==> config.mk <==
export PLATFORM = asap7
export DESIGN_NAME = uart_tx_engine_flat
export DESIGN_NICKNAME = d
export VERILOG_FILES = /design/src/rtl/uart_pkg.sv /design/src/rtl/uart_tx_engine_if.sv /design/src/rtl/uart_tx_engine.sv /design/src/flat_wrapper.sv
export SDC_FILE = /design/constraint.sdc
export NUM_CORES = 1
export LEC_CHECK = 0
export BUFFER_PORTS_ARGS = -buffer_cell BUFx2_ASAP7_75t_R
export CAP_MARGIN = 20
export CORE_MARGIN = 1
export CORE_UTILIZATION = 60
export CORNER = TC
export CTS_CLUSTER_SIZE = 28
export DETAILED_ROUTE_END_ITERATION = 8
export PLACE_DENSITY_LB_ADDON = 0.1
export SYNTH_ARGS = -nofsm -noshare
export SYNTH_HDL_FRONTEND = slang
export SYNTH_SLANG_ARGS = --single-unit
export TNS_END_PERCENT = 100
==> constraint.sdc <==
# times in ps, capacitances in fF
create_clock -name clk -period 690 [get_ports clk]
set_input_delay 34.5 -clock clk [delete_from_list [all_inputs] [get_ports clk]]
set_output_delay 34.5 -clock clk [all_outputs]
set_load 2 [all_outputs]
==> src/rtl/uart_pkg.sv <==
// Shared UART 16550 types: line-control register layout, transmitter states
// and the parity helper used when a character is taken from the TX FIFO.
package uart_pkg;

  localparam int OVERSAMPLE = 16;
  localparam int TICK_W     = $clog2(OVERSAMPLE);

  // Field order matches the LCR bit layout, dlab in bit 7 down to wls in bits 1:0.
  typedef struct packed {
    logic       dlab;
    logic       bc;
    logic       sp;
    logic       eps;
    logic       pen;
    logic       stb;
    logic [1:0] wls;
  } lcr_t;

  typedef enum logic [2:0] {
    IDLE,
    START,
    DATA,
    PARITY,
    STOP
  } tx_state_e;

  // Framing held for the duration of one character.
  typedef struct packed {
    logic [1:0] wls;
    logic       stb;
    logic       pen;
  } frame_cfg_t;

  function automatic logic [7:0] data_mask(input logic [1:0] wls);
    logic [7:0] mask;
    case (wls)
      2'd0:    mask = 8'h1F;
      2'd1:    mask = 8'h3F;
      2'd2:    mask = 8'h7F;
      default: mask = 8'hFF;
    endcase
    return mask;
  endfunction

  // Stick parity sends ~eps; otherwise even parity is the XOR of the data
  // bits and odd parity its complement, so XOR-ing with ~eps covers both.
  function automatic logic parity_bit(input logic [7:0] data, input lcr_t lcr);
    logic par;
    if (lcr.sp) par = ~lcr.eps;
    else        par = (^(data & data_mask(lcr.wls))) ^ ~lcr.eps;
    return par;
  endfunction

endpackage

==> src/rtl/uart_tx_engine_if.sv <==
// TX FIFO read port: show-ahead head, empty flag and a single-cycle pop strobe.
interface uart_tx_engine_if;

  logic       fifo_empty;
  logic [7:0] fifo_dout;
  logic       fifo_pop;

  modport master (
    input  fifo_empty,
    input  fifo_dout,
    output fifo_pop
  );

  modport slave (
    output fifo_empty,
    output fifo_dout,
    input  fifo_pop
  );

endinterface

==> src/rtl/uart_tx_engine.sv <==
// UART transmitter: drains the TX FIFO and serialises each character as
// start, 5..8 data bits LSB-first, optional parity and 1/1.5/2 stop bits.
module uart_tx_engine
  import uart_pkg::*;
(
  input  logic               clk,
  input  logic               rst,
  input  logic               baud_pulse_i,
  input  lcr_t               lcr_i,
  uart_tx_engine_if.master   fifo,
  output logic               tx_o,
  output logic               busy_o,
  output logic               temt_o
);

  tx_state_e         state_q, state_d;
  logic [TICK_W-1:0] tick_q, tick_d;
  logic [2:0]        bit_q, bit_d;
  logic [7:0]        shift_q, shift_d;
  frame_cfg_t        cfg_q, cfg_d;
  logic              par_q, par_d;
  logic              tx_q, tx_d;

  logic              pop;
  logic              tick_done;
  logic              stop_done;
  logic              line;
  logic [2:0]        last_bit;

  // Divisor-latch access is a register-file concern only.
  logic              lcr_unused;
  assign lcr_unused = lcr_i.dlab;

  assign tick_done = baud_pulse_i && (tick_q == TICK_W'(OVERSAMPLE - 1));
  assign last_bit  = {1'b0, cfg_q.wls} + 3'd4;

  // 1.5 stop bits end half-way through the second bit period.
  always_comb begin
    stop_done = 1'b0;
    if (!cfg_q.stb)              stop_done = tick_done;
    else if (cfg_q.wls == 2'd0)  stop_done = baud_pulse_i && (bit_q == 3'd1) &&
                                             (tick_q == TICK_W'(OVERSAMPLE / 2 - 1));
    else                         stop_done = tick_done && (bit_q == 3'd1);
  end

  // NOTE: every next-state signal is defaulted to its current value before the
  // case, so no path through this block leaves a signal unassigned (no latches).
  always_comb begin
    state_d = state_q;
    tick_d  = tick_q;
    bit_d   = bit_q;
    shift_d = shift_q;
    cfg_d   = cfg_q;
    par_d   = par_q;
    pop     = 1'b0;

    if (state_q != IDLE && baud_pulse_i) tick_d = tick_q + 1'b1;

    case (state_q)
      IDLE: begin
        if (!fifo.fifo_empty) begin
          pop     = 1'b1;
          shift_d = fifo.fifo_dout;
          cfg_d   = '{wls: lcr_i.wls, stb: lcr_i.stb, pen: lcr_i.pen};
          par_d   = parity_bit(fifo.fifo_dout, lcr_i);
          tick_d  = '0;
          bit_d   = '0;
          state_d = START;
        end
      end
      START: begin
        if (tick_done) state_d = DATA;
      end
      DATA: begin
        if (tick_done) begin
          shift_d = shift_q >> 1;
          if (bit_q == last_bit) begin
            bit_d   = '0;
            state_d = cfg_q.pen ? PARITY : STOP;
          end else begin
            bit_d = bit_q + 3'd1;
          end
        end
      end
      PARITY: begin
        if (tick_done) state_d = STOP;
      end
      STOP: begin
        if (stop_done) begin
          tick_d  = '0;
          bit_d   = '0;
          state_d = IDLE;
        end else if (tick_done) begin
          bit_d = bit_q + 3'd1;
        end
      end
      default: state_d = IDLE;
    endcase
  end

  // Line value for the state being entered, so tx_o is registered and
  // changes on the same edge as the state.
  always_comb begin
    line = 1'b1;
    case (state_d)
      IDLE:    line = 1'b1;
      START:   line = 1'b0;
      DATA:    line = shift_d[0];
      PARITY:  line = par_d;
      STOP:    line = 1'b1;
      default: line = 1'b1;
    endcase
    tx_d = line & ~lcr_i.bc;
  end

  // NOTE: state registers use non-blocking assignments so every flop samples
  // the pre-edge values regardless of statement order.
  always_ff @(posedge clk or negedge rst) begin
    if (!rst) begin
      state_q <= IDLE;
      tick_q  <= '0;
      bit_q   <= '0;
      shift_q <= '0;
      cfg_q   <= '0;
      par_q   <= 1'b0;
      tx_q    <= 1'b1;
    end else begin
      state_q <= state_d;
      tick_q  <= tick_d;
      bit_q   <= bit_d;
      shift_q <= shift_d;
      cfg_q   <= cfg_d;
      par_q   <= par_d;
      tx_q    <= tx_d;
    end
  end

  // Reset forces IDLE, where a non-empty FIFO would otherwise raise pop;
  // gating with rst keeps the strobe low while reset is held.
  assign fifo.fifo_pop = pop & rst;
  assign tx_o          = tx_q;
  assign busy_o        = (state_q != IDLE);
  assign temt_o        = fifo.fifo_empty & ~busy_o;

endmodule

==> src/flat_wrapper.sv <==
// flat-port wrapper written by rule: the top's interface ports become plain ports
module uart_tx_engine_flat import uart_pkg::*;
  (clk, rst, baud_pulse_i, lcr_i, tx_o, busy_o, temt_o, fifo_fifo_empty, fifo_fifo_dout, fifo_fifo_pop);
  uart_tx_engine_if fifo_i ();
  input  logic clk;
  input  logic rst;
  input  logic baud_pulse_i;
  input  lcr_t lcr_i;
  output logic tx_o;
  output logic busy_o;
  output logic temt_o;
  input wire logic [$bits(fifo_i.fifo_empty)-1:0] fifo_fifo_empty;
  input wire logic [$bits(fifo_i.fifo_dout)-1:0] fifo_fifo_dout;
  output wire logic [$bits(fifo_i.fifo_pop)-1:0] fifo_fifo_pop;
  assign fifo_i.fifo_empty = fifo_fifo_empty;
  assign fifo_i.fifo_dout = fifo_fifo_dout;
  assign fifo_fifo_pop = fifo_i.fifo_pop;
  uart_tx_engine u_core (.clk(clk), .rst(rst), .baud_pulse_i(baud_pulse_i), .lcr_i(lcr_i), .fifo(fifo_i), .tx_o(tx_o), .busy_o(busy_o), .temt_o(temt_o));
endmodule
Yosys cells after proc, flatten, opt, wreduce, memory -nomap -nowiden:

Cells that the tools add are included.

* add/subtract/negate cells: 3
* eq/ne operators: 16
* mux-type cells: 33
* bitwise gates (word level): 9
* reductions and logical operators: 15

Operators with widths (count)
* $mux 8: 5
* $mux 3: 12
* $pmux 8 s3: 1
* $pmux 8 s2: 1
* $pmux 3 s5: 1
* $eq 3x2->1 const B: 4
* $mux 4: 3
* $eq 3x1->1 const B: 3
* $pmux 3 s3: 1
* $and 8x8->8: 1
* $pmux 4 s2: 1
* $reduce_xor 8->1: 1
* $mux 1: 7
* $reduce_bool 3->1: 2
* $logic_and 1x1->1: 5
* $add 4x1->4 const B: 1
* $eq 4x3->1 const B: 1
* $eq 4x4->1 const B: 1
* $logic_not 2->1: 2
* $not 1->1: 4
* $reduce_and 4->1: 1
* $add 2x3->3 const B: 1
* $add 3x1->3 const B: 1
* $and 1x1->1: 3
* other kinds (13): 13

* register bits after elaboration: 24
* bits of input ports: 20
* output and inout port bits: 4
* logic and storage cells: 86

Logic depth before layout (Yosys ltp):

Gate-level depths: netlist of run 1.

* word-level depth: 13
* depth in mapped cells: 8
* gate-level depth less buffers: 6

Least setup slack after synthesis of run 1:

No wires, ideal clock.

* path kind: flip-flop to flip-flop
* start point: register u_core.tick_q[1]
* end point: register u_core.bit_q[2]
* setup time: 21.2 ps
* data arrival time: 268.5 ps
* data required time: 668.8 ps
* path slack: 400.2 ps
* stages on the path, launching flop included: 7
* path buffers: 0
* period minus slack after synthesis: 289.8 ps
* cell sequence: DFFASRHQNx1 > OR3x1 > OR5x1 > AOI21x1 > OA31x2 > AND5x1 > AO221x1

* cells in the longest elaborated chain, start to end: 7
* elaborated cells between the ends (all ways): 12
* those cells by class: eq/ne: 4; mux: 4; reduce/logical: 4

Ends and longest elaborated chain
* from (decl): RTL line uart_tx_engine.sv:17 `logic [TICK_W-1:0] tick_q, tick_d;`
* from (signal assigned): RTL line uart_tx_engine.sv:129 `tick_q <= tick_d;`
* $eq 4x4->1: RTL line uart_tx_engine.sv:34 `assign tick_done = baud_pulse_i && (tick_q == TICK_W'(OVERSAMPLE - 1));`
* $logic_and 1x1->1: RTL line uart_tx_engine.sv:34
* $logic_and 1x1->1: RTL line uart_tx_engine.sv:43 `else stop_done = tick_done && (bit_q == 3'd1);`
* $mux 1: RTL line uart_tx_engine.sv:41 `else if (cfg_q.wls == 2'd0) stop_done = baud_pulse_i && (bit_q == 3'd1) &&`
* $mux 1: RTL line uart_tx_engine.sv:40 `if (!cfg_q.stb) stop_done = tick_done;`
* $ne 3x1->1 (no line) / $mux 3 (equally long branches)
* $reduce_and 4->1 (no line) / $pmux 3 s3 (equally long branches)
* to (signal assigned): RTL line uart_tx_engine.sv:130 `bit_q <= bit_d;`
* to (decl): RTL line uart_tx_engine.sv:18 `logic [2:0] bit_q, bit_d;`

Parallel ways exist; a longest one is shown, timed or not.
A chain may end at the register's enable or synchronous reset.

Worst setup path in the final report of run 1:

* start point: register u_core.state_q[2]
* end point: output fifo_fifo_pop

* cells in the longest elaborated chain, start to end: 3

Ends and longest elaborated chain
* from (decl): RTL line uart_tx_engine.sv:16 `tx_state_e state_q, state_d;`
* from (signal assigned): RTL line uart_tx_engine.sv:128 `state_q <= state_d;`
* $logic_not 3->1: RTL line uart_tx_engine.sv:59 `case (state_q)`
* $mux 1: RTL line uart_tx_engine.sv:59
* $and 1x1->1: RTL line uart_tx_engine.sv:140 `assign fifo.fifo_pop = pop & rst;`
* to (decl): RTL line flat_wrapper.sv:14 `output wire logic [$bits(fifo_i.fifo_pop)-1:0] fifo_fifo_pop;`

Every way passes these cells.

==> run summary, run 1 <==
outcome -> completed
worst setup margin -> 332 ps
Buf+Inv Stages, Crit Path -> 1
worst stage delay on the critical path -> 104 ps
Core Region -> 39.2 um^2
Clock power frac -> 12.5%
largest net degree at the start of global routing -> 26
crit start category -> register
worst slew pin tran -> 124 ps
Net Sw Frac -> 36.9%
Starting Density -> 62.1%
reg2reg setup slack -> 338 ps
# hold bufs at CTS -> 1
worst skew pair latency -> 50 ps
first-pass GRT wire length -> 739 um
Die ar. -> 70.1 um^2
PortBufs -> 22
Comb pwr share -> 41.9%
gr ovfl total -> 0
TritonCTS clock tree -> done
ys flop type -> DFFASRHQNx1
Async SR Flop Fraction -> 100%
Slowest-stage cell, CP -> DFFASRHQNx1
endpoints failing setup -> 0
FF-to-FF End -> u_core.tx_o$_DFF_PN1_
CP endpoint kind -> output pin
I/O pin total -> 24
CP cell instances -> NAND3x2 -> NOR2x1 -> AND2x2 -> BUFx2
Yosys top cell by area -> DFFASRHQNx1
vias in the first global route -> 1,788
Die H -> 8.37 um
setup TNS -> 0 ps
# Max-Cap Violations -> 0
total track usage -> 8.37%
WL final -> 440 um
synth-to-layout area growth -> 14.8%
Iter 0 DRT Violations -> 38
Final min period -> 358 ps
Netlist cell types -> 30
DR DRC count -> 0
Top delay family on crit path -> simple AND/OR/NAND/NOR gates
Via density -> 6.50
drt wl/cell -> 1.65 um
CTS root buffer -> BUFx2
post-synthesis sequential area ratio -> 37.4%
Reg2Reg Depth -> 6
final hold vios -> 0
fraction of layout cells with a size suffix above 1 -> 29.1%
final worst-path cycle share -> 51.9%
r2r startpoint -> u_core.state_q[2]$_DFF_PN0_
min-delay src -> lcr_i[0]
post-synthesis cell area -> 24.3 um^2
Mapped Cells -> 177
YS warnings -> 1
internal power -> 110 uW
Clock Skew -> 4.51 ps
most frequent cells in the layout -> 26 x BUFx2, 24 x DFFASRHQNx1, 24 x TIEHIx1, 23 x INVx1, 18 x AO21x1
Avg Cell Area, Syn -> 0.138 um^2
RSZ-0062 raised after global routing -> false
Worst-path clk slew -> 40 ps
Max FO, Critical Path -> 17
DR vias -> 1,728
ranking of synthesized cells by area -> DFFASRHQNx1 37%, AO21x1 6.5%, NAND2x1 4.7%, XNOR2x2 4.6%, INVx1 4.1%
DP Area -> 27.5 um^2
Post-CTS Resized -> 0
Diodes inserted -> 0
worst hold path cell count -> 2
NetSw -> 64.1 uW
Detail Route Antenna Nets -> 0
placer congestion estimate -> 0.479
critical path class -> reg2out
Chip Width -> 8.37 um
Max Slew Vio Count -> 0
htree depth -> 1
final instance area -> 28.0 um^2
row cnt -> 23
commonest non-fill, non-tap cell in the layout -> BUFx2
clock buffer depth -> 2
Worst EP arrival -> 324 ps
Clock Sinks -> 24
Max Freq -> 2790 MHz
setup bufs post-CTS -> 0
Nets -> 241
WHS Endpoint -> u_core.cfg_q[2]$_DFFE_PN0P_
Seq pwr share -> 45.7%
Worst slew margin -> 61.3%
power per cell area -> 6210 mW/mm^2
Leak -> 0.0188 uW
total CTS buffers -> 3
Synth top area share -> 37.4%
Peak VDD IR -> 2.14 mV
DP HPWL -> 348 um
FF+latch count, synth -> 24
Critical Path RT -> 656 ps
HP Class -> in2reg
Pre-antenna DRT Iters -> 4
Setup Slack @ Placement -> 348 ps
-- registers in the layout, indices dropped and copies added (netlist names) --
name,flops
u_core.bit_q,3
u_core.cfg_q,4
u_core.par_q,1
u_core.shift_q,8
u_core.state_q,3
u_core.tick_q,4
u_core.tx_o,1
-- worst max-delay path by stage --
| stage | from | end | cells after the start |
|---|---|---|---|
| after CTS | u_core.state_q[2]$_DFF_PN0_ | fifo_fifo_pop | 4 |
| after global placement | u_core.state_q[2]$_DFF_PN0_ | u_core.tx_o$_DFF_PN1_ | 6 |
| final | u_core.state_q[2]$_DFF_PN0_ | fifo_fifo_pop | 4 |
| after global routing | u_core.state_q[2]$_DFF_PN0_ | fifo_fifo_pop | 4 |
| after floorplan | u_core.tick_q[1]$_DFF_PN0_ | u_core.bit_q[2]$_DFFE_PN0P_ | 6 |
| after detailed placement | u_core.state_q[2]$_DFF_PN0_ | u_core.tx_o$_DFF_PN1_ | 6 |
-- worst register-to-register path, stage delays in order (launching register included) --
cell	delay (ps)
DFFASRHQNx1	104
NAND3x2	43
NOR2x1	62
NAND2x1	37
AO211x2	32
AND4x1	33
AO32x1	26
-- cell type report --
cell class                      count  area, um^2
Multi-Input combinational cell    122        13.4
Fill cell                         213        11.3
Sequential cell                    24        9.10
Timing Repair Buffer               23        1.68
Tap cell                           46        1.34
Tie cell                           24        1.05
Inverter                           23        1.01
Clock buffer                        4       0.394
-- through the flow --
stage	hold WS [ps]	utilization, %	power [uW]	std cells
finish	2.75	71.3	174	266
global route	0.687	71.3	180	266
CTS	1.93	71.3	174	266
detailed placement	55.2	70.1	153	261
global placement	54.5	70.1	151	261
floorplan	7.83	-	145	200
-- layer usage --
metal	part of all wire [%]	up-vias	wire (um)	GRT usage, %
M7	0	-	0	0
M6	0	0	0	0
M5	4.3	0	19	3.43
M4	10	16	44	2.30
M3	51	112	224	17.4
M2	35	926	152	17.8
M1	-	674	-	-
-- Yosys cell counts, drive strengths merged, types with 2 or more instances --
cell	count
BUF	7
AOI21	5
AND4	4
XNOR2	7
INV	23
OR3	5
OR2	5
AND3	11
AO21	18
AND5	2
AO32	7
OAI21	2
NOR2	8
OR4	2
OR5	2
AND2	9
AO221	3
OA21	5
AO22	2
NAND2	14
DFFASRHQN	24
AO211	2
XOR2	5
-- logic make-up after synthesis --
logic type,synth area share [%]
buffers and inverters,7.43
other,0.180
XOR/XNOR,7.90
AO/OA/AOI/OAI,21.9
AND/OR/NAND/NOR,25.2
flip-flops,37.4
-- power by group through the flow --
| stage | clock network, uW | logic [uW] | registers [uW] |
|---|---|---|---|
| 3_5_place_dp | 0 | 71.8 | 80.9 |
| 6_report | 21.6 | 72.7 | 79.4 |
| 3_3_place_gp | 0 | 70.3 | 80.2 |
| 5_1_grt | 22.9 | 76.3 | 80.7 |
| 2_1_floorplan | 0 | 70.1 | 75.1 |
| 4_1_cts | 21.9 | 72.4 | 79.4 |
Power figures use the tool's default switching activity.
==> run 2: changes to the inputs <==
CORE_UTILIZATION = 58   (was 60)
clock period = 360 ps   (was 690 ps; I/O delays follow)
==> run 2 against run 1 <==
  * Worst hold slack got worse by 2.3 ps
  * First-iteration DRC count fell by 63%
  * Largest power group unchanged
  * Sequential share of layout area fell by 1.4 points
  * Sequential cell count did not move
  * Core utilization rose by 1.9 points
==> run summary, run 2 (synthesis gave the netlist of run 1 again) <==
Critical Path RT -> 394 ps (was 656 ps)
worst hold path cell count -> 4 (was 2)
endpoints failing setup -> 0 (unchanged)
vias in the first global route -> 1,789 (was 1,788)
WL final -> 451 um (was 440 um)
# hold bufs at CTS -> 11 (was 1)
Max FO, Critical Path -> 14 (was 17)
crit start category -> register (unchanged)
HP Class -> in2reg (unchanged)
synth-to-layout area growth -> 19.9% (was 14.8%)
placer congestion estimate -> 0.499 (was 0.479)
CP endpoint kind -> register (was output pin)
Chip Width -> 8.48 um (was 8.37 um)
DR DRC count -> 0 (unchanged)
Detail Route Antenna Nets -> 0 (unchanged)
Worst-path clk slew -> 41 ps (was 40 ps)
row cnt -> 23 (unchanged)
min-delay src -> lcr_i[6] (was lcr_i[0])
Peak VDD IR -> 3.98 mV (was 2.14 mV)
Starting Density -> 61.0% (was 62.1%)
Core Region -> 39.9 um^2 (was 39.2 um^2)
Reg2Reg Depth -> 6 (unchanged)
worst setup margin -> 28.8 ps (was 332 ps)
Worst slew margin -> 66.8% (was 61.3%)
Layout Cells excl Fill -> 282 (was 266)
Die ar. -> 71.9 um^2 (was 70.1 um^2)
Pre-antenna DRT Iters -> 2 (was 4)
Max Freq -> 3020 MHz
final hold vios -> 0 (unchanged)
WHS Endpoint -> u_core.tx_o$_DFF_PN1_ (was u_core.cfg_q[2]$_DFFE_PN0P_)
Leak -> 0.0203 uW (was 0.0188 uW)
Worst EP arrival -> 365 ps (was 324 ps)
dpl cells -> 265 (was 261)
RSZ-0062 raised after global routing -> false (unchanged)
critical path class -> reg2reg (was reg2out)
Via density -> 6.44 (was 6.50)
setup bufs post-CTS -> 0 (unchanged)
Die H -> 8.48 um (was 8.37 um)
htree depth -> 1 (unchanged)
outcome -> completed (unchanged)
Final min period -> 331 ps
I/O pin total -> 24 (unchanged)
gr ovfl total -> 0 (unchanged)
largest registers -> u_core.shift_q: 8 flops, u_core.cfg_q: 4 flops, u_core.tick_q: 4 flops (unchanged)
Biggest register -> u_core.shift_q (unchanged)
PortBufs -> 22 (unchanged)
most frequent cells in the layout -> 38 x BUFx2, 24 x DFFASRHQNx1, 24 x TIEHIx1, 23 x INVx1, 18 x AO21x1 (was 26 x BUFx2, 24 x DFFASRHQNx1, 24 x TIEHIx1, 23 x INVx1, 18 x AO21x1)
worst skew pair latency -> 50 ps (about the same)
layout filler cell count -> 218 (was 213)
reg2reg setup slack -> 29 ps (was 338 ps)
FF-to-FF End -> u_core.tx_o$_DFF_PN1_ (unchanged)
setup TNS -> 0 ps (unchanged)
power per cell area -> 11,600 mW/mm^2 (was 6210 mW/mm^2)
r2r startpoint -> u_core.state_q[0]$_DFF_PN0_ (was u_core.state_q[2]$_DFF_PN0_)
CTS root buffer -> BUFx2 (unchanged)
# Max-Cap Violations -> 0 (unchanged)
Diodes inserted -> 0 (unchanged)
DR vias -> 1,817 (was 1,728)
first-pass GRT wire length -> 760 um (was 739 um)
Clock Sinks -> 24 (unchanged)
TritonCTS clock tree -> done (unchanged)
Setup Slack @ Placement -> 36.1 ps (was 348 ps)
Post-CTS Resized -> 0 (unchanged)
Max Slew Vio Count -> 0 (unchanged)
Nets -> 257 (was 241)
commonest non-fill, non-tap cell in the layout -> BUFx2 (unchanged)
total CTS buffers -> 3 (unchanged)
clock buffer depth -> 2 (unchanged)
largest net degree at the start of global routing -> 24 (was 26)
total track usage -> 8.53% (was 8.37%)
DP HPWL -> 358 um (was 348 um)
fraction of layout cells with a size suffix above 1 -> 33.9% (was 29.1%)
final worst-path cycle share -> 92.0%
worst slew pin tran -> 106 ps (was 124 ps)
Iter 0 DRT Violations -> 14 (was 38)
Clock Skew -> 4.72 ps (was 4.51 ps)
max FFs per register -> 8 (unchanged)
drt wl/cell -> 1.60 um (was 1.65 um)
==> run 2: cell types whose count changed in the layout (fill, tap and decap cells not counted) <==
cell / before / now
BUFx3: 0 / 4
BUFx2: 26 / 38
==> run 2: per-stage QoR <==
| step | utilization, % | total power [uW] | hold WS, ps | cell area, um^2 |
|---|---|---|---|---|
| after CTS | 72.8 | 338 | 0.198 | 29.0 |
| after detailed placement | 69.8 | 296 | 38.6 | 27.8 |
| after floorplan | - | 278 | -8.67 | 25.4 |
| after global routing | 73.1 | 350 | 0.256 | 29.2 |
| final | 73.1 | 338 | 0.501 | 29.2 |
| after global placement | 69.8 | 292 | 37.8 | 27.8 |
==> run 2: metal layers <==
layer / global-route usage [%] / routed length (um) / share of wire (%)
M7: 0 / 0 / 0
M6: 0 / 0 / 0
M5: 3.19 / 19 / 4.2
M4: 2.26 / 44 / 9.8
M3: 17.9 / 229 / 51
M2: 18.2 / 157 / 35
==> run 2: cell type report <==
cell class / count / area, um^2 / area share [%]
multi-input combinational: 122 / 13.4 / 45.9
sequential: 24 / 9.10 / 31.2
timing repair buffer: 39 / 2.90 / 9.94
tap: 46 / 1.34 / 4.60
tie: 24 / 1.05 / 3.60
inverter: 23 / 1.01 / 3.45
clock buffer: 4 / 0.394 / 1.35
==> run 2: how the worst max path moves through the flow <==
| stage | from | to | slack, ps | cells past startpoint |
|---|---|---|---|---|
| floorplan | u_core.tick_q[1]$_DFF_PN0_ | u_core.bit_q[2]$_DFFE_PN0P_ | 70 | 6 |
| global route | u_core.state_q[0]$_DFF_PN0_ | u_core.tx_o$_DFF_PN1_ | 19 | 6 |
| finish | u_core.state_q[0]$_DFF_PN0_ | u_core.tx_o$_DFF_PN1_ | 29 | 6 |
| detailed placement | u_core.state_q[0]$_DFF_PN0_ | u_core.tx_o$_DFF_PN1_ | 36 | 6 |
| CTS | u_core.state_q[0]$_DFF_PN0_ | u_core.tx_o$_DFF_PN1_ | 32 | 6 |
| global placement | u_core.state_q[0]$_DFF_PN0_ | u_core.tx_o$_DFF_PN1_ | 46 | 6 |
==> run 2: worst max-delay path: stages, from the launching register on <==
cell	delay, ps
DFFASRHQNx1	94
NAND3x2	42
NOR2x1	53
NAND2x1	33
AO211x2	31
AND4x1	34
AO32x1	27
==> run 2: power by group <==
part           internal, uW  switching, uW  total [uW]
logic                  77.3           70.4         148
clock network          17.9           23.5        41.5
registers               119           30.6         149
==> run 3: changes to the inputs <==
CORE_UTILIZATION = 52   (was 58)
clock period = 290 ps   (was 360 ps; I/O delays follow)
==> run 3 against run 2 <==
  * Routed wire length is 2.0% higher
  * Register-to-register slack worse by 28 ps
  * Final area is 6.9% higher
  * Maximum frequency is 15% higher
  * Largest cell class unchanged
  * Cell count is 8.5% higher
  * Critical path depth stayed put
  * Combinational power is 47% higher
  * Via count is 4.5% higher
  * Sequential cell count stayed put
  * Non-clock buffer count is 20 higher
==> run summary, run 3 (synthesis gave the netlist of run 1 again) <==
outcome -> completed (unchanged)
DP HPWL -> 360 um (was 358 um)
worst slew pin tran -> 100 ps (was 106 ps)
total CTS buffers -> 3 (unchanged)
synth-to-layout area growth -> 28.2% (was 19.9%)
largest registers -> u_core.shift_q: 8 flops, u_core.cfg_q: 4 flops, u_core.tick_q: 4 flops (unchanged)
CP endpoint kind -> register (unchanged)
RSZ-0062 raised after global routing -> true (was false)
Critical Path RT -> 325 ps (was 394 ps)
Worst EP arrival -> 324 ps (was 365 ps)
worst skew pair latency -> 50 ps (about the same)
critical path class -> reg2reg (unchanged)
htree depth -> 1 (unchanged)
Buf+Inv Stages, Crit Path -> 0 (unchanged)
PortBufs -> 22 (unchanged)
Hold WS -> 1.57 ps (was 0.501 ps)
Slowest-stage cell, CP -> DFFASRHQNx1 (unchanged)
CTS root buffer -> BUFx2 (unchanged)
Setup Slack @ Placement -> -2.46 ps (was 36.1 ps)
largest net degree at the start of global routing -> 24 (unchanged)
final core occ -> 68.0% (was 73.1%)
Peak VDD IR -> 3.04 mV (was 3.98 mV)
top layer in use -> M5 (unchanged)
TritonCTS clock tree -> done (unchanged)
Starting Density -> 53.0% (was 61.0%)
Clock Sinks -> 24 (unchanged)
Detail Route Antenna Nets -> 0 (unchanged)
final hold vios -> 0 (unchanged)
WL final -> 460 um (was 451 um)
DR DRC count -> 0 (unchanged)
wire length on M2 -> 179 um (was 157 um)
vias in the first global route -> 1,854 (was 1,789)
DP Area -> 29.2 um^2 (was 27.8 um^2)
# Max-Cap Violations -> 0 (unchanged)
endpoints failing setup -> 0 (unchanged)
DR WL M4 -> 37 um (was 44 um)
Die ar. -> 78.2 um^2 (was 71.9 um^2)
Worst-path clk slew -> 41 ps (about the same)
clock buffer depth -> 2 (unchanged)
commonest non-fill, non-tap cell in the layout -> BUFx2 (unchanged)
HP Class -> in2reg (unchanged)
Top delay family on crit path -> simple AND/OR/NAND/NOR gates (unchanged)
crit start category -> register (unchanged)
Iter 0 DRT Violations -> 39 (was 14)
row cnt -> 25 (was 23)
Die H -> 8.84 um (was 8.48 um)
worst setup margin -> 0.798 ps (was 28.8 ps)
Clock Skew -> 4.29 ps (was 4.72 ps)
DR vias -> 1,898 (was 1,817)
Multi-input gate area -> 13.4 um^2 (unchanged)
final instance area -> 31.2 um^2 (was 29.2 um^2)
Final min period -> 289 ps (was 331 ps)
setup TNS -> 0 ps (unchanged)
Via density -> 6.20 (was 6.44)
FF+latch area -> 9.10 um^2 (unchanged)
fraction of layout cells with a size suffix above 1 -> 39.1% (was 33.9%)
Biggest register -> u_core.shift_q (unchanged)
CP cell instances -> OR3x1 -> OR3x1 -> OR5x1 -> NAND2x2 -> AND3x1 -> AO32x1 (was NAND3x2 -> NOR2x1 -> NAND2x1 -> AO211x2 -> AND4x1 -> AO32x1)
most frequent cells in the layout -> 43 x BUFx2, 24 x DFFASRHQNx1, 24 x TIEHIx1, 23 x INVx1, 18 x AO21x1 (was 38 x BUFx2, 24 x DFFASRHQNx1, 24 x TIEHIx1, 23 x INVx1, 18 x AO21x1)
placer congestion estimate -> 0.490 (was 0.499)
first-pass GRT wire length -> 780 um (was 760 um)
Pre-antenna DRT Iters -> 2 (unchanged)
most used cell, CP -> OR3x1
power per cell area -> 14,300 mW/mm^2 (was 11,600 mW/mm^2)
Post-CTS Resized -> 0 (unchanged)
gr ovfl total -> 0 (unchanged)
worst stage delay on the critical path -> 78 ps (was 94 ps)
drt wl/cell -> 1.50 um (was 1.60 um)
max FFs per register -> 8 (unchanged)
DR WL M3 -> 226 um (was 229 um)
I/O pin total -> 24 (unchanged)
Leak -> 0.0239 uW (was 0.0203 uW)
Max Slew Vio Count -> 0 (unchanged)
Diodes inserted -> 0 (unchanged)
Nets -> 277 (was 257)
Core Region -> 45.9 um^2 (was 39.9 um^2)
layout filler cell count -> 234 (was 218)
final worst-path cycle share -> 99.7% (was 92.0%)
total track usage -> 7.71% (was 8.53%)
Max Freq -> 3460 MHz (was 3020 MHz)
Chip Width -> 8.84 um (was 8.48 um)
Max FO, Critical Path -> 3 (was 14)
Worst slew margin -> 68.7% (was 66.8%)
[run 3: cell types whose count changed in the layout (fill, tap and decap cells not counted)]
cell	previous run	this run
BUFx3	4	15
BUFx6f	0	4
BUFx2	38	43
[run 3: worst reg2reg max path, stage by stage, from the launching register on]
cell and delay (ps):
DFFASRHQNx1 78, OR3x1 37, OR3x1 36, OR5x1 60, NAND2x2 16, AND3x1 24, AO32x1 24
[run 3: worst paths after layout]
check / cells past startpoint / from / slack (ps) / end
setup / recovery: 6 / u_core.tick_q[0]$_DFF_PN0_ / 0.8 / u_core.tx_o$_DFF_PN1_
min in group asynchronous: 5 / rst / 9 / u_core.tx_o$_DFF_PN1_
setup reg to reg: 6 / u_core.tick_q[0]$_DFF_PN0_ / 0.8 / u_core.tx_o$_DFF_PN1_
hold reg to reg: 2 / u_core.shift_q[2]$_DFFE_PN0P_ / 69 / u_core.shift_q[2]$_DFFE_PN0P_
max in group asynchronous: 5 / rst / 222 / u_core.bit_q[0]$_DFFE_PN0P_
hold / removal: 3 / baud_pulse_i / 2 / u_core.tick_q[0]$_DFF_PN0_
[run 3: layout make-up]
type | instances | area share (%)
multi-input cells | 122 | 42.9
flip-flops and latches | 24 | 29.1
repair buffers | 59 | 15.4
well taps | 50 | 4.67
tie cells | 24 | 3.36
inverters | 23 | 3.22
clock buffers | 4 | 1.26
[run 3: power breakdown]
part,total (uW),leakage [uW],switching [uW],internal (uW)
registers,175,0.00404,27.8,147
logic,218,0.0194,101,117
clock network,52.3,0.000443,30.0,22.3
total,446,0.0239,159,287
[run 3: what timing repair did]
action	CTS	global route
setup buffers	1	1
cloned	0	0
endpoints found under the hold margin	35	0
pin swaps	2	5
hold buffers	18	0
endpoints found under the setup margin	2	3
[run 3: through the flow]
| stage | power (uW) | instances |
|---|---|---|
| final | 446 | 306 |
| after global routing | 460 | 306 |
| after CTS | 445 | 305 |
| after detailed placement | 387 | 282 |
| after global placement | 383 | 282 |
| after floorplan | 345 | 200 |
[run 3: routing by layer]
metal	GRT usage [%]	vias up
M5	2.57	0
M7	0	-
M2	17.0	1034
M3	16.0	103
M1	-	746
M6	0	0
M4	1.76	15
